[config.mk]
export PLATFORM = ihp-sg13g2
export DESIGN_NAME = bitonic_sort_sequencer
export DESIGN_NICKNAME = d
export VERILOG_FILES = /design/src/rtl/bitonic_sort_sequencer.sv
export SDC_FILE = /design/constraint.sdc
export NUM_CORES = 1
export LEC_CHECK = 0
export BUFFER_PORTS_ARGS = -buffer_cell sg13g2_buf_4
export CAP_MARGIN = 20
export CORE_ASPECT_RATIO = 1.5
export CORE_MARGIN = 20
export CORE_UTILIZATION = 40
export DETAILED_ROUTE_END_ITERATION = 10
export GPL_TIMING_DRIVEN = 0
export PLACE_DENSITY = 0.64
export SETUP_SLACK_MARGIN = 0.1
export SYNTH_ARGS = -nofsm -noshare
export SYNTH_HDL_FRONTEND = slang
export SYNTH_SLANG_ARGS = --single-unit
[constraint.sdc]
create_clock -name clk -period 2.1 [get_ports clk]
set_clock_uncertainty 0.05 [all_clocks]
set_input_delay 0.315 -clock clk [delete_from_list [all_inputs] [get_ports clk]]
set_output_delay 0.315 -clock clk [all_outputs]
set_load 0.1 [all_outputs]
[src/rtl/bitonic_sort_sequencer.sv]
// Gathers serial elements into SIZE-wide blocks, launches them into an external
// fixed-latency bitonic sorter when buffer space is guaranteed, captures the
// sorted blocks and drains them serially with valid/ready handshaking.
// Optional performance counters are enabled by defining BITONIC_SEQ_PERF_EN.
module bitonic_sort_sequencer #(
    parameter int VALUE_BITS = 8,
    parameter int DEPTH      = 3,
    parameter int DIRECTION  = 0,
    parameter int LATENCY    = 6,
    parameter int BUF_BLOCKS = 2
) (
    input  logic                                clk,
    input  logic                                rst_n,
    input  logic                                in_valid,
    output logic                                in_ready,
    input  logic [VALUE_BITS-1:0]               in_data,
    input  logic                                in_last,
    output logic [(1<<DEPTH)*VALUE_BITS-1:0]    sort_in,
    input  logic [(1<<DEPTH)*VALUE_BITS-1:0]    sort_out,
    output logic                                out_valid,
    input  logic                                out_ready,
    output logic [VALUE_BITS-1:0]               out_data,
    output logic                                out_last,
    output logic                                busy
`ifdef BITONIC_SEQ_PERF_EN
    ,
    output logic [31:0]                         perf_blocks,
    output logic [31:0]                         perf_stall,
    output logic [31:0]                         perf_partial
`endif
);

    localparam int SIZE = 1 << DEPTH;
    localparam int BW   = SIZE * VALUE_BITS;
    localparam int CW   = DEPTH + 1;
    localparam int PW   = (BUF_BLOCKS > 1) ? $clog2(BUF_BLOCKS) : 1;
    localparam int OW   = $clog2(BUF_BLOCKS + 1);
    // Pads sort to the top indices so real elements always occupy 0..n-1
    localparam logic [VALUE_BITS-1:0] PAD = (DIRECTION == 0) ? {VALUE_BITS{1'b1}} : {VALUE_BITS{1'b0}};
    localparam logic [BW-1:0] PAD_BLOCK = {SIZE{PAD}};

    typedef enum logic {FILL, LAUNCH_WAIT} state_t;

    state_t          state_reg;
    logic [CW-1:0]   cnt_reg;
    logic [BW-1:0]   gath_reg;
    logic            in_ready_reg;
    logic [BW-1:0]   sort_in_reg;
    logic            launch_vld_reg;
    logic [CW-1:0]   launch_n_reg;
    logic            pipe_vld_reg [LATENCY];
    logic [CW-1:0]   pipe_n_reg   [LATENCY];
    logic [OW-1:0]   inflight_reg;
    logic [OW-1:0]   buffered_reg;
    logic [PW-1:0]   head_reg;
    logic [PW-1:0]   tail_reg;
    logic [DEPTH-1:0] idx_reg;
    logic [BW-1:0]   buf_data_mem [BUF_BLOCKS];
    logic [CW-1:0]   buf_n_mem    [BUF_BLOCKS];

    logic [BW-1:0]   merged;
    logic [BW-1:0]   launch_block;
    logic [CW-1:0]   launch_n;
    logic [BW-1:0]   head_word;
    logic            accept, close_now, credit, launch, capture, handshake, pop;

    function automatic logic [PW-1:0] ptr_inc(input logic [PW-1:0] p);
        return (p == PW'(BUF_BLOCKS - 1)) ? '0 : p + 1'b1;
    endfunction

    // Gather block with the incoming element dropped into slot cnt
    generate
        for (genvar gi = 0; gi < SIZE; gi++) begin : g_merge
            assign merged[gi*VALUE_BITS +: VALUE_BITS] =
                (cnt_reg == CW'(gi)) ? in_data : gath_reg[gi*VALUE_BITS +: VALUE_BITS];
        end
    endgenerate

    // Close/credit/launch decisions; credit counts a pop happening this cycle
    always_comb begin
        accept       = in_ready && in_valid;
        close_now    = accept && ((cnt_reg == CW'(SIZE - 1)) || in_last);
        credit       = (int'(inflight_reg) + int'(buffered_reg) - int'(pop)) < BUF_BLOCKS;
        launch       = (state_reg == FILL) ? (close_now && credit) : credit;
        launch_block = (state_reg == FILL) ? merged : gath_reg;
        launch_n     = (state_reg == FILL) ? cnt_reg + 1'b1 : cnt_reg;
        capture      = pipe_vld_reg[LATENCY-1];
    end

    // Gather FSM: FILL accepts elements, LAUNCH_WAIT holds a closed block until credit
    always_ff @(posedge clk) begin
        if (!rst_n) begin
            state_reg    <= FILL;
            cnt_reg      <= '0;
            gath_reg     <= PAD_BLOCK;
            in_ready_reg <= 1'b0;
        end else begin
            in_ready_reg <= 1'b1;
            case (state_reg)
                FILL: begin
                    if (accept) begin
                        if (close_now && credit) begin
                            gath_reg <= PAD_BLOCK;
                            cnt_reg  <= '0;
                        end else begin
                            gath_reg <= merged;
                            cnt_reg  <= cnt_reg + 1'b1;
                            if (close_now) begin
                                state_reg    <= LAUNCH_WAIT;
                                in_ready_reg <= 1'b0;
                            end
                        end
                    end
                end
                LAUNCH_WAIT: begin
                    if (credit) begin
                        gath_reg  <= PAD_BLOCK;
                        cnt_reg   <= '0;
                        state_reg <= FILL;
                    end else begin
                        in_ready_reg <= 1'b0;
                    end
                end
                default: state_reg <= FILL;
            endcase
        end
    end

    // Launch register and in-flight tracker; sort_out matches sort_in LATENCY cycles later
    always_ff @(posedge clk) begin
        if (!rst_n) begin
            sort_in_reg    <= PAD_BLOCK;
            launch_vld_reg <= 1'b0;
            launch_n_reg   <= '0;
            for (int i = 0; i < LATENCY; i++) begin
                pipe_vld_reg[i] <= 1'b0;
                pipe_n_reg[i]   <= '0;
            end
        end else begin
            launch_vld_reg <= launch;
            if (launch) begin
                sort_in_reg  <= launch_block;
                launch_n_reg <= launch_n;
            end
            pipe_vld_reg[0] <= launch_vld_reg;
            pipe_n_reg[0]   <= launch_n_reg;
            for (int i = 1; i < LATENCY; i++) begin
                pipe_vld_reg[i] <= pipe_vld_reg[i-1];
                pipe_n_reg[i]   <= pipe_n_reg[i-1];
            end
        end
    end

    // Block buffer storage; contents are qualified by the occupancy counters
    always_ff @(posedge clk) begin
        if (capture) begin
            buf_data_mem[tail_reg] <= sort_out;
            buf_n_mem[tail_reg]    <= pipe_n_reg[LATENCY-1];
        end
    end

    // Occupancy counters, buffer pointers and drain index
    always_ff @(posedge clk) begin
        if (!rst_n) begin
            inflight_reg <= '0;
            buffered_reg <= '0;
            head_reg     <= '0;
            tail_reg     <= '0;
            idx_reg      <= '0;
        end else begin
            inflight_reg <= inflight_reg + OW'(launch) - OW'(capture);
            buffered_reg <= buffered_reg + OW'(capture) - OW'(pop);
            if (capture) tail_reg <= ptr_inc(tail_reg);
            if (handshake) begin
                if (out_last) begin
                    idx_reg  <= '0;
                    head_reg <= ptr_inc(head_reg);
                end else begin
                    idx_reg <= idx_reg + 1'b1;
                end
            end
        end
    end

    assign head_word = buf_data_mem[head_reg];
    assign out_valid = (buffered_reg != '0);
    assign out_data  = out_valid ? head_word[idx_reg*VALUE_BITS +: VALUE_BITS] : '0;
    assign out_last  = out_valid && (CW'(idx_reg) == buf_n_mem[head_reg] - 1'b1);
    assign handshake = out_valid && out_ready;
    assign pop       = handshake && out_last;
    assign in_ready  = in_ready_reg && rst_n;
    assign sort_in   = sort_in_reg;
    assign busy      = (cnt_reg != '0) || (state_reg == LAUNCH_WAIT) ||
                       (inflight_reg != '0) || (buffered_reg != '0);

`ifdef BITONIC_SEQ_PERF_EN
    logic [31:0] perf_blocks_reg, perf_stall_reg, perf_partial_reg;

    // Free-running event counters, wrapping naturally at 2^32
    always_ff @(posedge clk) begin
        if (!rst_n) begin
            perf_blocks_reg  <= '0;
            perf_stall_reg   <= '0;
            perf_partial_reg <= '0;
        end else begin
            if (launch) perf_blocks_reg <= perf_blocks_reg + 1'b1;
            if (state_reg == LAUNCH_WAIT && in_valid) perf_stall_reg <= perf_stall_reg + 1'b1;
            if (launch && launch_n != CW'(SIZE)) perf_partial_reg <= perf_partial_reg + 1'b1;
        end
    end

    assign perf_blocks  = perf_blocks_reg;
    assign perf_stall   = perf_stall_reg;
    assign perf_partial = perf_partial_reg;
`endif

endmodule

==> metrics, run 1 <==
status=complete, but fails checks; failing checks=negative setup slack; CTS root buffer=buf_16; Post-DP HPWL=52.0 mm; top cell type's share of synthesized area=0.560; first-pass GRT wire length=97.6 mm; Slew @ Worst Pin=411 ps; most common cell after layout, fill and taps aside=tiehi; Post-Synthesis Cells=1367; Area Growth Syn to Fin=38.2%; P per Cell Area=368 nW/um^2; GRT Util Overall=0.0951; clk sink count=315; Final period util=1.06; hold buffers post-CTS=0; CTS tree=built; Pwr Total=14000 uW; final net count=2107; final setup margin=-119 ps; post-detailed-route count of antenna-violating nets=0; crit-path max FO=8; core area=68000 sq um; pins over their fanout limit=0; Worst-path clk slew=30 ps; critical path's largest stage delay=190 ps; Distinct cells, synth=37; largest net degree at the start of global routing=9; total of max-cap violations=0; min-delay worst type=in2reg; area leader, netlist=dfrbpq_1; #FFs+latches synth=315; n_taps=0; final hold vios=0; Longest Clk Path Bufs=3; CTS Buf Count=49; share of cells above drive strength 1=0.226; number of global-route vias before repair=12300; Die W=254 microns; final WL=67.6 mm; port bufs=143; WP data arrival=2310 ps; cell chain of the critical path=buf_16, buf_16, buf_16, nor2b_1, a22oi_1, mux2_2, and4_1, buf_8, mux2_1, buf_8, buf_16, a21o_1, buf_8, buf_1, buf_2, buf_8, buf_16, a21oi_1, o21ai_1; sequential area share after synthesis=0.560; most frequent cells in the layout=tiehi (315), dfrbpq_1 (313), buf_4 (160), mux2_1 (147), buf_1 (139); Max Clock Freq=451 MHz; # IOs=153; Final GP Congestion=0.523; # rows=84; Via density=6.04; First-pass DRT Iterations=5; Die H=361 microns; crit end category=flip-flop; crit path time final=2220 ps; Worst path most repeated cell=buf_16; Crit Path Class=reg2reg; Slew Limit Fails=0; GRT overflow=0; final setup fails=101; YS warnings=2; Synth Cell Area=27500 sq um; Crit-path slowest cell=dfrbpq_2; DR DRC count=0; Vias=12200; peak supply drop=7.15 mV; startpoint types=flip-flop; Pleak=2.21 uW; later-pin clock latency in the skew report=270 ps; 1st-iter DRT viols=880; largest cells by area after synthesis=dfrbpq_1 (56%), mux2_1 (9.7%), mux4_1 (5.5%); ant diodes=0; Worst EP required=2190 ps; Mapped Avg Cell Area=20.1 sq um; Largest register FFs=128; slew margin rel.=0.836; CTS H-tree depth=3; antenna violations before repair=0; Final Util=0.560; Die Area=91900 sq um; RSZ-0062 raised after global routing=true; Initial Util=0.405; routed length per instance=33.3 microns
-- cell families after synthesis --
family	after synthesis	synth area share
simple gates	395	0.118
xor+xnor	12	0.00632
compound gates	266	0.0916
flops	315	0.560
other cells	1	0.000264
mux	194	0.157
buf+inv	184	0.0664
-- worst max-delay path, delay by kind of cell, from the launching register on --
family / cells / cell delay [ps]
simple gates: 2 / 240
mux: 2 / 360
compound gates: 4 / 360
buf+inv: 11 / 880
flops: 1 / 190
-- worst paths after layout --
| path | startpoint | end | slack [ps] | cells past startpoint |
|---|---|---|---|---|
| worst max-delay path | flip-flop | gath_reg[24]$_SDFFE_PN1P_ | -120 | 19 |
| worst min-delay path | rst_n | pipe_n_reg[0][3]$_SDFF_PN0_ | 190 | 3 |
| worst max register to register | flip-flop | gath_reg[24]$_SDFFE_PN1P_ | -120 | 19 |
| worst min register to register | pipe_n_reg[0][2]$_SDFF_PN0_ | pipe_n_reg[1][2]$_SDFF_PN0_ | 210 | 1 |
-- layer usage --
layer / GRT usage / wire [microns] / share of wire / vias up
Metal1: - / - / - / 6048
Metal2: 0.253 / 36400 / 0.54 / 5714
Metal3: 0.132 / 26300 / 0.39 / 479
Metal4: 0.00916 / 4850 / 0.072 / 6
Metal5: 0 / 37 / 0.00055 / -
-- cell type report --
type / instances / area [sq um]
repair buffers: 299 / 5010
tie cells: 315 / 2290
multi-input cells: 867 / 10700
flip-flops and latches: 315 / 15400
inverters: 55 / 316
clock buffers: 50 / 2270
fillers: 3458 / 29900
plain buffers: 128 / 2020
-- synthesized netlist by cell type (all sizes together) --
cell type  instances
nand2            122
nand3             46
nor4              10
inv               55
a221oi             1
a21o              10
xnor2             11
nor2b              8
a22oi             32
or4                1
and2              47
nand2b             6
nand3b             2
nor3              31
tiehi              1
mux4              40
nor2             106
o21ai            111
and4               2
and3               1
xor2               1
mux2             154
nand4              4
dfrbpq           315
a21oi            112
buf              129
or2                9
-- power by group --
group / internal (uW) / switching, uW / total, uW
Clock: 3460 / 1800 / 5260
Sequential: 7880 / 41.7 / 7920
Combinational: 357 / 474 / 831
Total: 11700 / 2310 / 14000
-- per-stage QoR --
step	cell area (sq um)	setup slack, ps	hold slack [ps]	cells	TNS [ps]
2_1_floorplan	29800	184	199	1681	0
3_3_place_gp	31900	-72.5	200	1824	-1470
3_5_place_dp	32600	-989	204	1926	-94380
4_1_cts	37200	-57.8	144	2009	-1680
5_1_grt	38100	-181	142	2029	-14030
6_report	38100	-119	192	2029	-4990
-- repair_timing --
action,CTS,global route
endpoints found under the setup margin,166,163
resized for setup,267,73
pin swaps,82,49
setup buffers,34,20
cloned,0,0
No activity file was read; power rests on OpenSTA's default activity.
==> inputs of run 2 (changes only) <==
--- a/config.mk
+++ b/config.mk
@@ -5,14 +5,15 @@
 export SDC_FILE = /design/constraint.sdc
 export NUM_CORES = 1
 export LEC_CHECK = 0
-export BUFFER_PORTS_ARGS = -buffer_cell sg13g2_buf_4
+export ABC_AREA = 1
 export CAP_MARGIN = 20
 export CORE_ASPECT_RATIO = 1.5
 export CORE_MARGIN = 20
 export CORE_UTILIZATION = 40
 export DETAILED_ROUTE_END_ITERATION = 10
+export DONT_BUFFER_PORTS = 1
 export GPL_TIMING_DRIVEN = 0
-export PLACE_DENSITY = 0.64
+export PLACE_DENSITY = 0.61
 export SETUP_SLACK_MARGIN = 0.1
 export SYNTH_ARGS = -nofsm -noshare
 export SYNTH_HDL_FRONTEND = slang
==> run 2 against run 1 <==
The run still ends with negative setup slack unresolved; cell count grew 15%; power shrank 1.2%; sequential share of layout area grew 0.56 points; register-to-register slack lost 250 ps; global-route usage grew 0.75 points; critical path type unchanged; largest cell class unchanged; non-clock buffer count shrank 72; critical path depth grew 6.
==> metrics, run 2 <==
YS warnings=2 (unchanged); failing checks=negative setup slack; later-pin clock latency in the skew report=270 ps (about the same); WP data arrival=2570 ps (+260 ps); share of cells above drive strength 1=0.160 (-0.0657); number of global-route vias before repair=13700 (+11%); Vias=14200 (+16%); final setup fails=147 (+46%); min-delay worst type=in2reg; CTS Buf Count=49 (unchanged); peak supply drop=7.34 mV (+2.6%); Longest Clk Path Bufs=3 (unchanged); #FFs+latches synth=315 (unchanged); Worst EP required=2200 ps (about the same); hold path depth=2 (-1); Hold Path Origin=sort_out[12]; Largest register FFs=128 (unchanged); most common cell after layout, fill and taps aside=nand2_1; Worst Reg2Reg Path Length in Cells=25 (+6); most frequent cells in the layout=nand2_1 (328), tiehi (315), dfrbpq_1 (310), o21ai_1 (304), buf_1 (198); Post-Synthesis Cells=1736 (+27%); Mapped Avg Cell Area=16.1 sq um (-20%); delay-heaviest family, CP=simple AND/OR/NAND/NOR gates; final WL=74.8 mm (+11%); port bufs=0 (-100%); routed length per instance=32.2 microns (-3.5%); pins over their fanout limit=0 (unchanged); 1st-iter DRT viols=1038 (+18%); crit path time final=2470 ps (+253 ps); count leader, synth=nand2_1; largest cells by area after synthesis=dfrbpq_1 (55%), o21ai_1 (9.9%), nand2_1 (9.3%); post-detailed-route count of antenna-violating nets=0 (unchanged); Metal3 usage=0.144 (+0.0123); final net count=2403 (+14%); # rows=84 (unchanged); # IOs=153 (unchanged); CTS root buffer=buf_16; Hold Path End=buf_data_mem[1][12]$_DFFE_PP_; Seq. cell area=15400 sq um (about the same); Crit Path Class=reg2reg; CP bufs+invs=12 (+1); sequential area share after synthesis=0.552 (-0.00802); First-pass DRT Iterations=5 (unchanged); Post-DP HPWL=56.5 mm (+8.8%); Worst path most repeated cell=nand2_2; Synth Cell Area=27900 sq um (+1.5%); Metal2 Usage GRT=0.264 (+0.0105); Final GP Congestion=0.524 (about the same); DR DRC count=0 (unchanged); core area=68400 sq um (+0.67%); Crit-path slowest cell=nor2b_2; Max Clock Freq=405 MHz (-10%); n_taps=0 (unchanged); top cell type's share of synthesized area=0.552 (-0.00802); largest net degree at the start of global routing=9 (unchanged); Die Area=93000 sq um (+1.3%); crit end category=flip-flop; Pwr Total=13900 uW (-1.2%); fill count=3706 (+7.2%); status=complete, but fails checks; Initial Util=0.408 (+0.00315); gr busiest metal=Metal2; worst r2r dst=gath_reg[28]$_SDFFE_PN1P_; setup TNS=-43320 ps (-38330 ps); first-pass GRT wire length=107 mm (+9.5%); Die W=256 microns (+0.61%); Via density=6.11 (+1.3%); antenna violations before repair=0 (unchanged); Area Growth Syn to Fin=34.4%; slew margin rel.=0.612 (-0.224); GRT Util Overall=0.103 (+0.00749); Final period util=1.18 (+0.120); clk sink count=315 (unchanged); grt Metal4 use=0.0171 (+0.00791); flop-to-flop setup slack=-370 ps (-250 ps); Commonest cells post-synth=nand2_1 (358), dfrbpq_1 (315), o21ai_1 (304), inv_1 (169), a21oi_1 (150); Multi-input gate area=10600 sq um (-0.95%); Pleak=2.25 uW (+1.5%); Die H=364 microns (+0.64%); area leader, netlist=dfrbpq_1; Slew Limit Fails=0 (unchanged); final hold vios=0 (unchanged); total of max-cap violations=0 (unchanged); Top FF cell, synth=dfrbpq_1; Slew @ Worst Pin=973 ps (+562 ps); critical path's largest stage delay=420 ps (+230 ps); CTS tree=built; startpoint types=flip-flop; final setup margin=-371 ps (-253 ps); ant diodes=0 (unchanged); GRT overflow=0 (unchanged); crit-path max FO=8 (unchanged); CTS H-tree depth=3 (unchanged); Distinct cells, synth=33 (-11%); Worst-path clk slew=30 ps (about the same); P per Cell Area=369 nW/um^2 (+0.16%); RSZ-0062 raised after global routing=true
==> run 2: per-layer routing <==
| metal | share of wire | vias to the layer above | wire length (microns) |
|---|---|---|---|
| Metal5 | 0.0016 | - | 119 |
| Metal4 | 0.094 | 23 | 7050 |
| Metal3 | 0.40 | 670 | 29600 |
| Metal2 | 0.51 | 6590 | 38000 |
| Metal1 | - | 6930 | - |
==> run 2: worst max-delay path by stage <==
stage                                from                    endpoint  slack (ps)  cells past startpoint
3_3_place_gp      idx_reg[0]$_SDFFE_PN0P_                 out_data[1]        -720                      8
2_1_floorplan                   flip-flop   gath_reg[10]$_SDFFE_PN1P_         110                     22
4_1_cts                         flip-flop   gath_reg[28]$_SDFFE_PN1P_        -290                     24
3_5_place_dp   buffered_reg[0]$_SDFF_PN0_    sort_in[61]$_SDFFE_PN1P_       -1150                     18
5_1_grt                         flip-flop  inflight_reg[1]$_SDFF_PN0_        -470                     23
6_report                        flip-flop   gath_reg[28]$_SDFFE_PN1P_        -370                     25
==> run 2: stage by stage <==
step | instances | cell area, sq um | hold WS (ps) | setup slack, ps | utilization
final | 2325 | 37500 | 128 | -371 | 0.549
after global routing | 2325 | 37500 | 84.6 | -472 | 0.549
after CTS | 2281 | 36300 | 84.5 | -287 | 0.531
after detailed placement | 2172 | 31100 | 198 | -1150 | 0.455
after global placement | 2050 | 30200 | 196 | -724 | 0.442
after floorplan | 2050 | 30200 | 191 | 110 | -
==> run 2: cells by family (layout without fill, tap and decap cells) <==
group	after synthesis	count (layout)	share of synthesized area
AND/OR/NAND/NOR	524	524	0.147
buffers and inverters	303	578	0.0858
flip-flops	315	315	0.552
multiplexers	30	30	0.0195
AO/OA/AOI/OAI	557	557	0.192
XOR/XNOR	6	6	0.00312
other	1	315	0.000260
==> run 2: cell type report <==
cell class | count | area share
tie | 315 | 0.0609
sequential | 315 | 0.411
buffer | 130 | 0.0586
clock buffer | 50 | 0.0604
inverter | 173 | 0.0283
multi-input combinational | 1117 | 0.283
timing repair buffer | 225 | 0.0979
==> run 2: power by group <==
| part | internal, uW | switching [uW] |
|---|---|---|
| registers | 7650 | 169 |
| clock network | 3460 | 1840 |
| logic | 293 | 434 |
| total | 11400 | 2450 |
==> run 2: timing repair <==
action,CTS,global route
setup buffers,59,44
resized for setup,333,108
setup endpoints to repair,170,186
hold buffers,0,0
gates cloned,0,0
pin swaps,51,60
==> inputs of run 3 (changes only) <==
--- a/config.mk
+++ b/config.mk
@@ -13,8 +13,9 @@
 export DETAILED_ROUTE_END_ITERATION = 10
 export DONT_BUFFER_PORTS = 1
 export GPL_TIMING_DRIVEN = 0
-export PLACE_DENSITY = 0.61
+export PLACE_DENSITY = 0.62
 export SETUP_SLACK_MARGIN = 0.1
+export SLEW_MARGIN = 25
 export SYNTH_ARGS = -nofsm -noshare
 export SYNTH_HDL_FRONTEND = slang
 export SYNTH_SLANG_ARGS = --single-unit
==> run 3 against run 2 <==
The flow still finishes with violations (negative setup slack); die area is the same; highest routed layer unchanged; utilization grew 1.1 points; cell count grew 0.30%; design area grew 2.1%; power grew 0.37%; sequential power is essentially flat.
==> metrics, run 3 (synthesized netlist as in run 2, its figures left out) <==
final setup margin=-368 ps (+3.82 ps); final net count=2410 (+0.29%); CTS H-tree depth=3 (unchanged); 1st-iter DRT viols=1018 (-1.9%); Vias=14300 (+0.30%); # IOs=153 (unchanged); routed length per instance=31.6 microns (-1.6%); min-delay worst type=in2reg; clk sink count=315 (unchanged); Die H=364 microns (unchanged); failing checks=negative setup slack; most common cell after layout, fill and taps aside=nand2_1; Final period util=1.18 (-0.00182); Die W=256 microns (unchanged); GRT overflow=0 (unchanged); port bufs=0 (unchanged); most frequent cells in the layout=nand2_1 (324), tiehi (315), dfrbpq_1 (310), o21ai_1 (304), buf_1 (193); Slew @ Worst Pin=982 ps (+8.57 ps); pins over their fanout limit=0 (unchanged); largest net degree at the start of global routing=9 (unchanged); slew margin rel.=0.608 (-0.00342); startpoint types=flip-flop; delay-heaviest family, CP=simple AND/OR/NAND/NOR gates; # rows=84 (unchanged); CTS tree=built; Multi-input gate area=10700 sq um (+0.34%); critical path's largest stage delay=440 ps (+20 ps); Seq. cell area=15400 sq um (unchanged); Initial Util=0.408 (unchanged); WP data arrival=2560 ps (about the same); post-detailed-route count of antenna-violating nets=0 (unchanged); peak supply drop=14.8 mV (+100%); total of max-cap violations=0 (unchanged); setup TNS=-38670 ps (+4650 ps); share of cells above drive strength 1=0.168 (+0.00810); hold buffers post-CTS=0 (unchanged); core area=68400 sq um (unchanged); Area Growth Syn to Fin=37.2%; antenna violations before repair=0 (unchanged); first-pass GRT wire length=106 mm (-1.0%); status=complete, but fails checks; later-pin clock latency in the skew report=270 ps (about the same); number of global-route vias before repair=13700 (+0.50%); Final Util=0.560 (+0.0114); Post-DP HPWL=55.6 mm (-1.6%); Final GP Congestion=0.533 (+1.8%); Pwr Total=13900 uW (+0.37%); fill count=3617 (-2.4%); Crit Path Class=reg2reg; Max Clock Freq=405 MHz (+0.15%); final hold vios=0 (unchanged); final WL=73.8 mm (-1.3%); Worst-path clk slew=30 ps (about the same); final setup fails=147 (unchanged); CP bufs+invs=9 (-3); First-pass DRT Iterations=5 (unchanged); DR DRC count=0 (unchanged); crit end category=flip-flop; Worst path most repeated cell=nand2_2; crit path time final=2470 ps (-3.82 ps); Placed Area=31100 sq um (unchanged); P per Cell Area=363 nW/um^2 (-1.7%); CTS root buffer=buf_16; GRT Util Overall=0.101 (-0.00142); ant diodes=0 (unchanged); cell chain of the critical path=buf_16, buf_16, inv_16, nand2_2, nand2_2, nor2_2, nand2_2, nand2_1, nand2_2, nand2_2, nor2b_2, nand3_1, nand2_2, nand2_2, nor2_2, nor2_2, buf_2, buf_1, buf_1, buf_1, buf_1, buf_2, a21oi_2, nor3_2; Slew Limit Fails=0 (unchanged); Via density=6.11 (about the same); Crit-path slowest cell=nor2b_2; crit-path max FO=8 (unchanged); RSZ-0062 raised after global routing=true; Longest Clk Path Bufs=3 (unchanged); Pleak=2.22 uW (-1.0%); n_taps=0 (unchanged); fin area=38300 sq um (+2.1%); Die Area=93000 sq um (unchanged); Worst EP required=2190 ps (about the same); Largest register FFs=128 (unchanged); CTS Buf Count=49 (unchanged)
run 3: cell count changes in the layout (fill, tap and decap cells not counted), moves of 3 or more:
cell | before | now
a21oi_2 | 79 | 91
buf_4 | 9 | 12
nand2_2 | 40 | 44
buf_8 | 62 | 53
buf_2 | 29 | 25
buf_16 | 107 | 129
nand2_1 | 328 | 324
a21oi_1 | 94 | 82
nor3_2 | 7 | 3
nor3_1 | 3 | 7
buf_1 | 198 | 193
run 3: stage by stage:
| step | setup slack, ps | instances | hold WS [ps] |
|---|---|---|---|
| 6_report | -368 | 2332 | 127 |
| 5_1_grt | -504 | 2332 | 79.4 |
| 4_1_cts | -308 | 2293 | 78.1 |
| 3_5_place_dp | -1070 | 2172 | 196 |
| 3_3_place_gp | -669 | 2050 | 195 |
| 2_1_floorplan | 110 | 2050 | 191 |
run 3: final timing paths:
check,start,end,slack [ps],cells past startpoint
worst max-delay path,flip-flop,cnt_reg[0]$_SDFFE_PN0P_,-370,24
worst min-delay path,sort_out[10],buf_data_mem[1][10]$_DFFE_PP_,130,2
worst max register to register,flip-flop,cnt_reg[0]$_SDFFE_PN0P_,-370,24
worst min register to register,pipe_n_reg[1][0]$_SDFF_PN0_,pipe_n_reg[2][0]$_SDFF_PN0_,200,2
run 3: layer usage:
metal | vias up | GRT usage | wire, microns
Metal1 | 6950 | - | -
Metal2 | 6559 | 0.263 | 36900
Metal3 | 732 | 0.143 | 29600
Metal4 | 14 | 0.0137 | 7200
Metal5 | - | 0 | 56
run 3: power by group:
part	total [uW]	switching, uW	internal (uW)
logic	784	447	336
registers	7820	169	7650
clock network	5300	1840	3460
run 3: area by class of cell:
class / instances / area share
Sequential cell: 315 / 0.403
Multi-Input combinational cell: 1117 / 0.278
Timing Repair Buffer: 232 / 0.111
Buffer: 130 / 0.0616
Tie cell: 315 / 0.0596
Clock buffer: 50 / 0.0592
Inverter: 173 / 0.0274
run 3: repair_timing:
action	CTS	global route
endpoints found under the setup margin	180	186
pin swaps	53	72
resized for setup	362	117
setup buffers	71	39
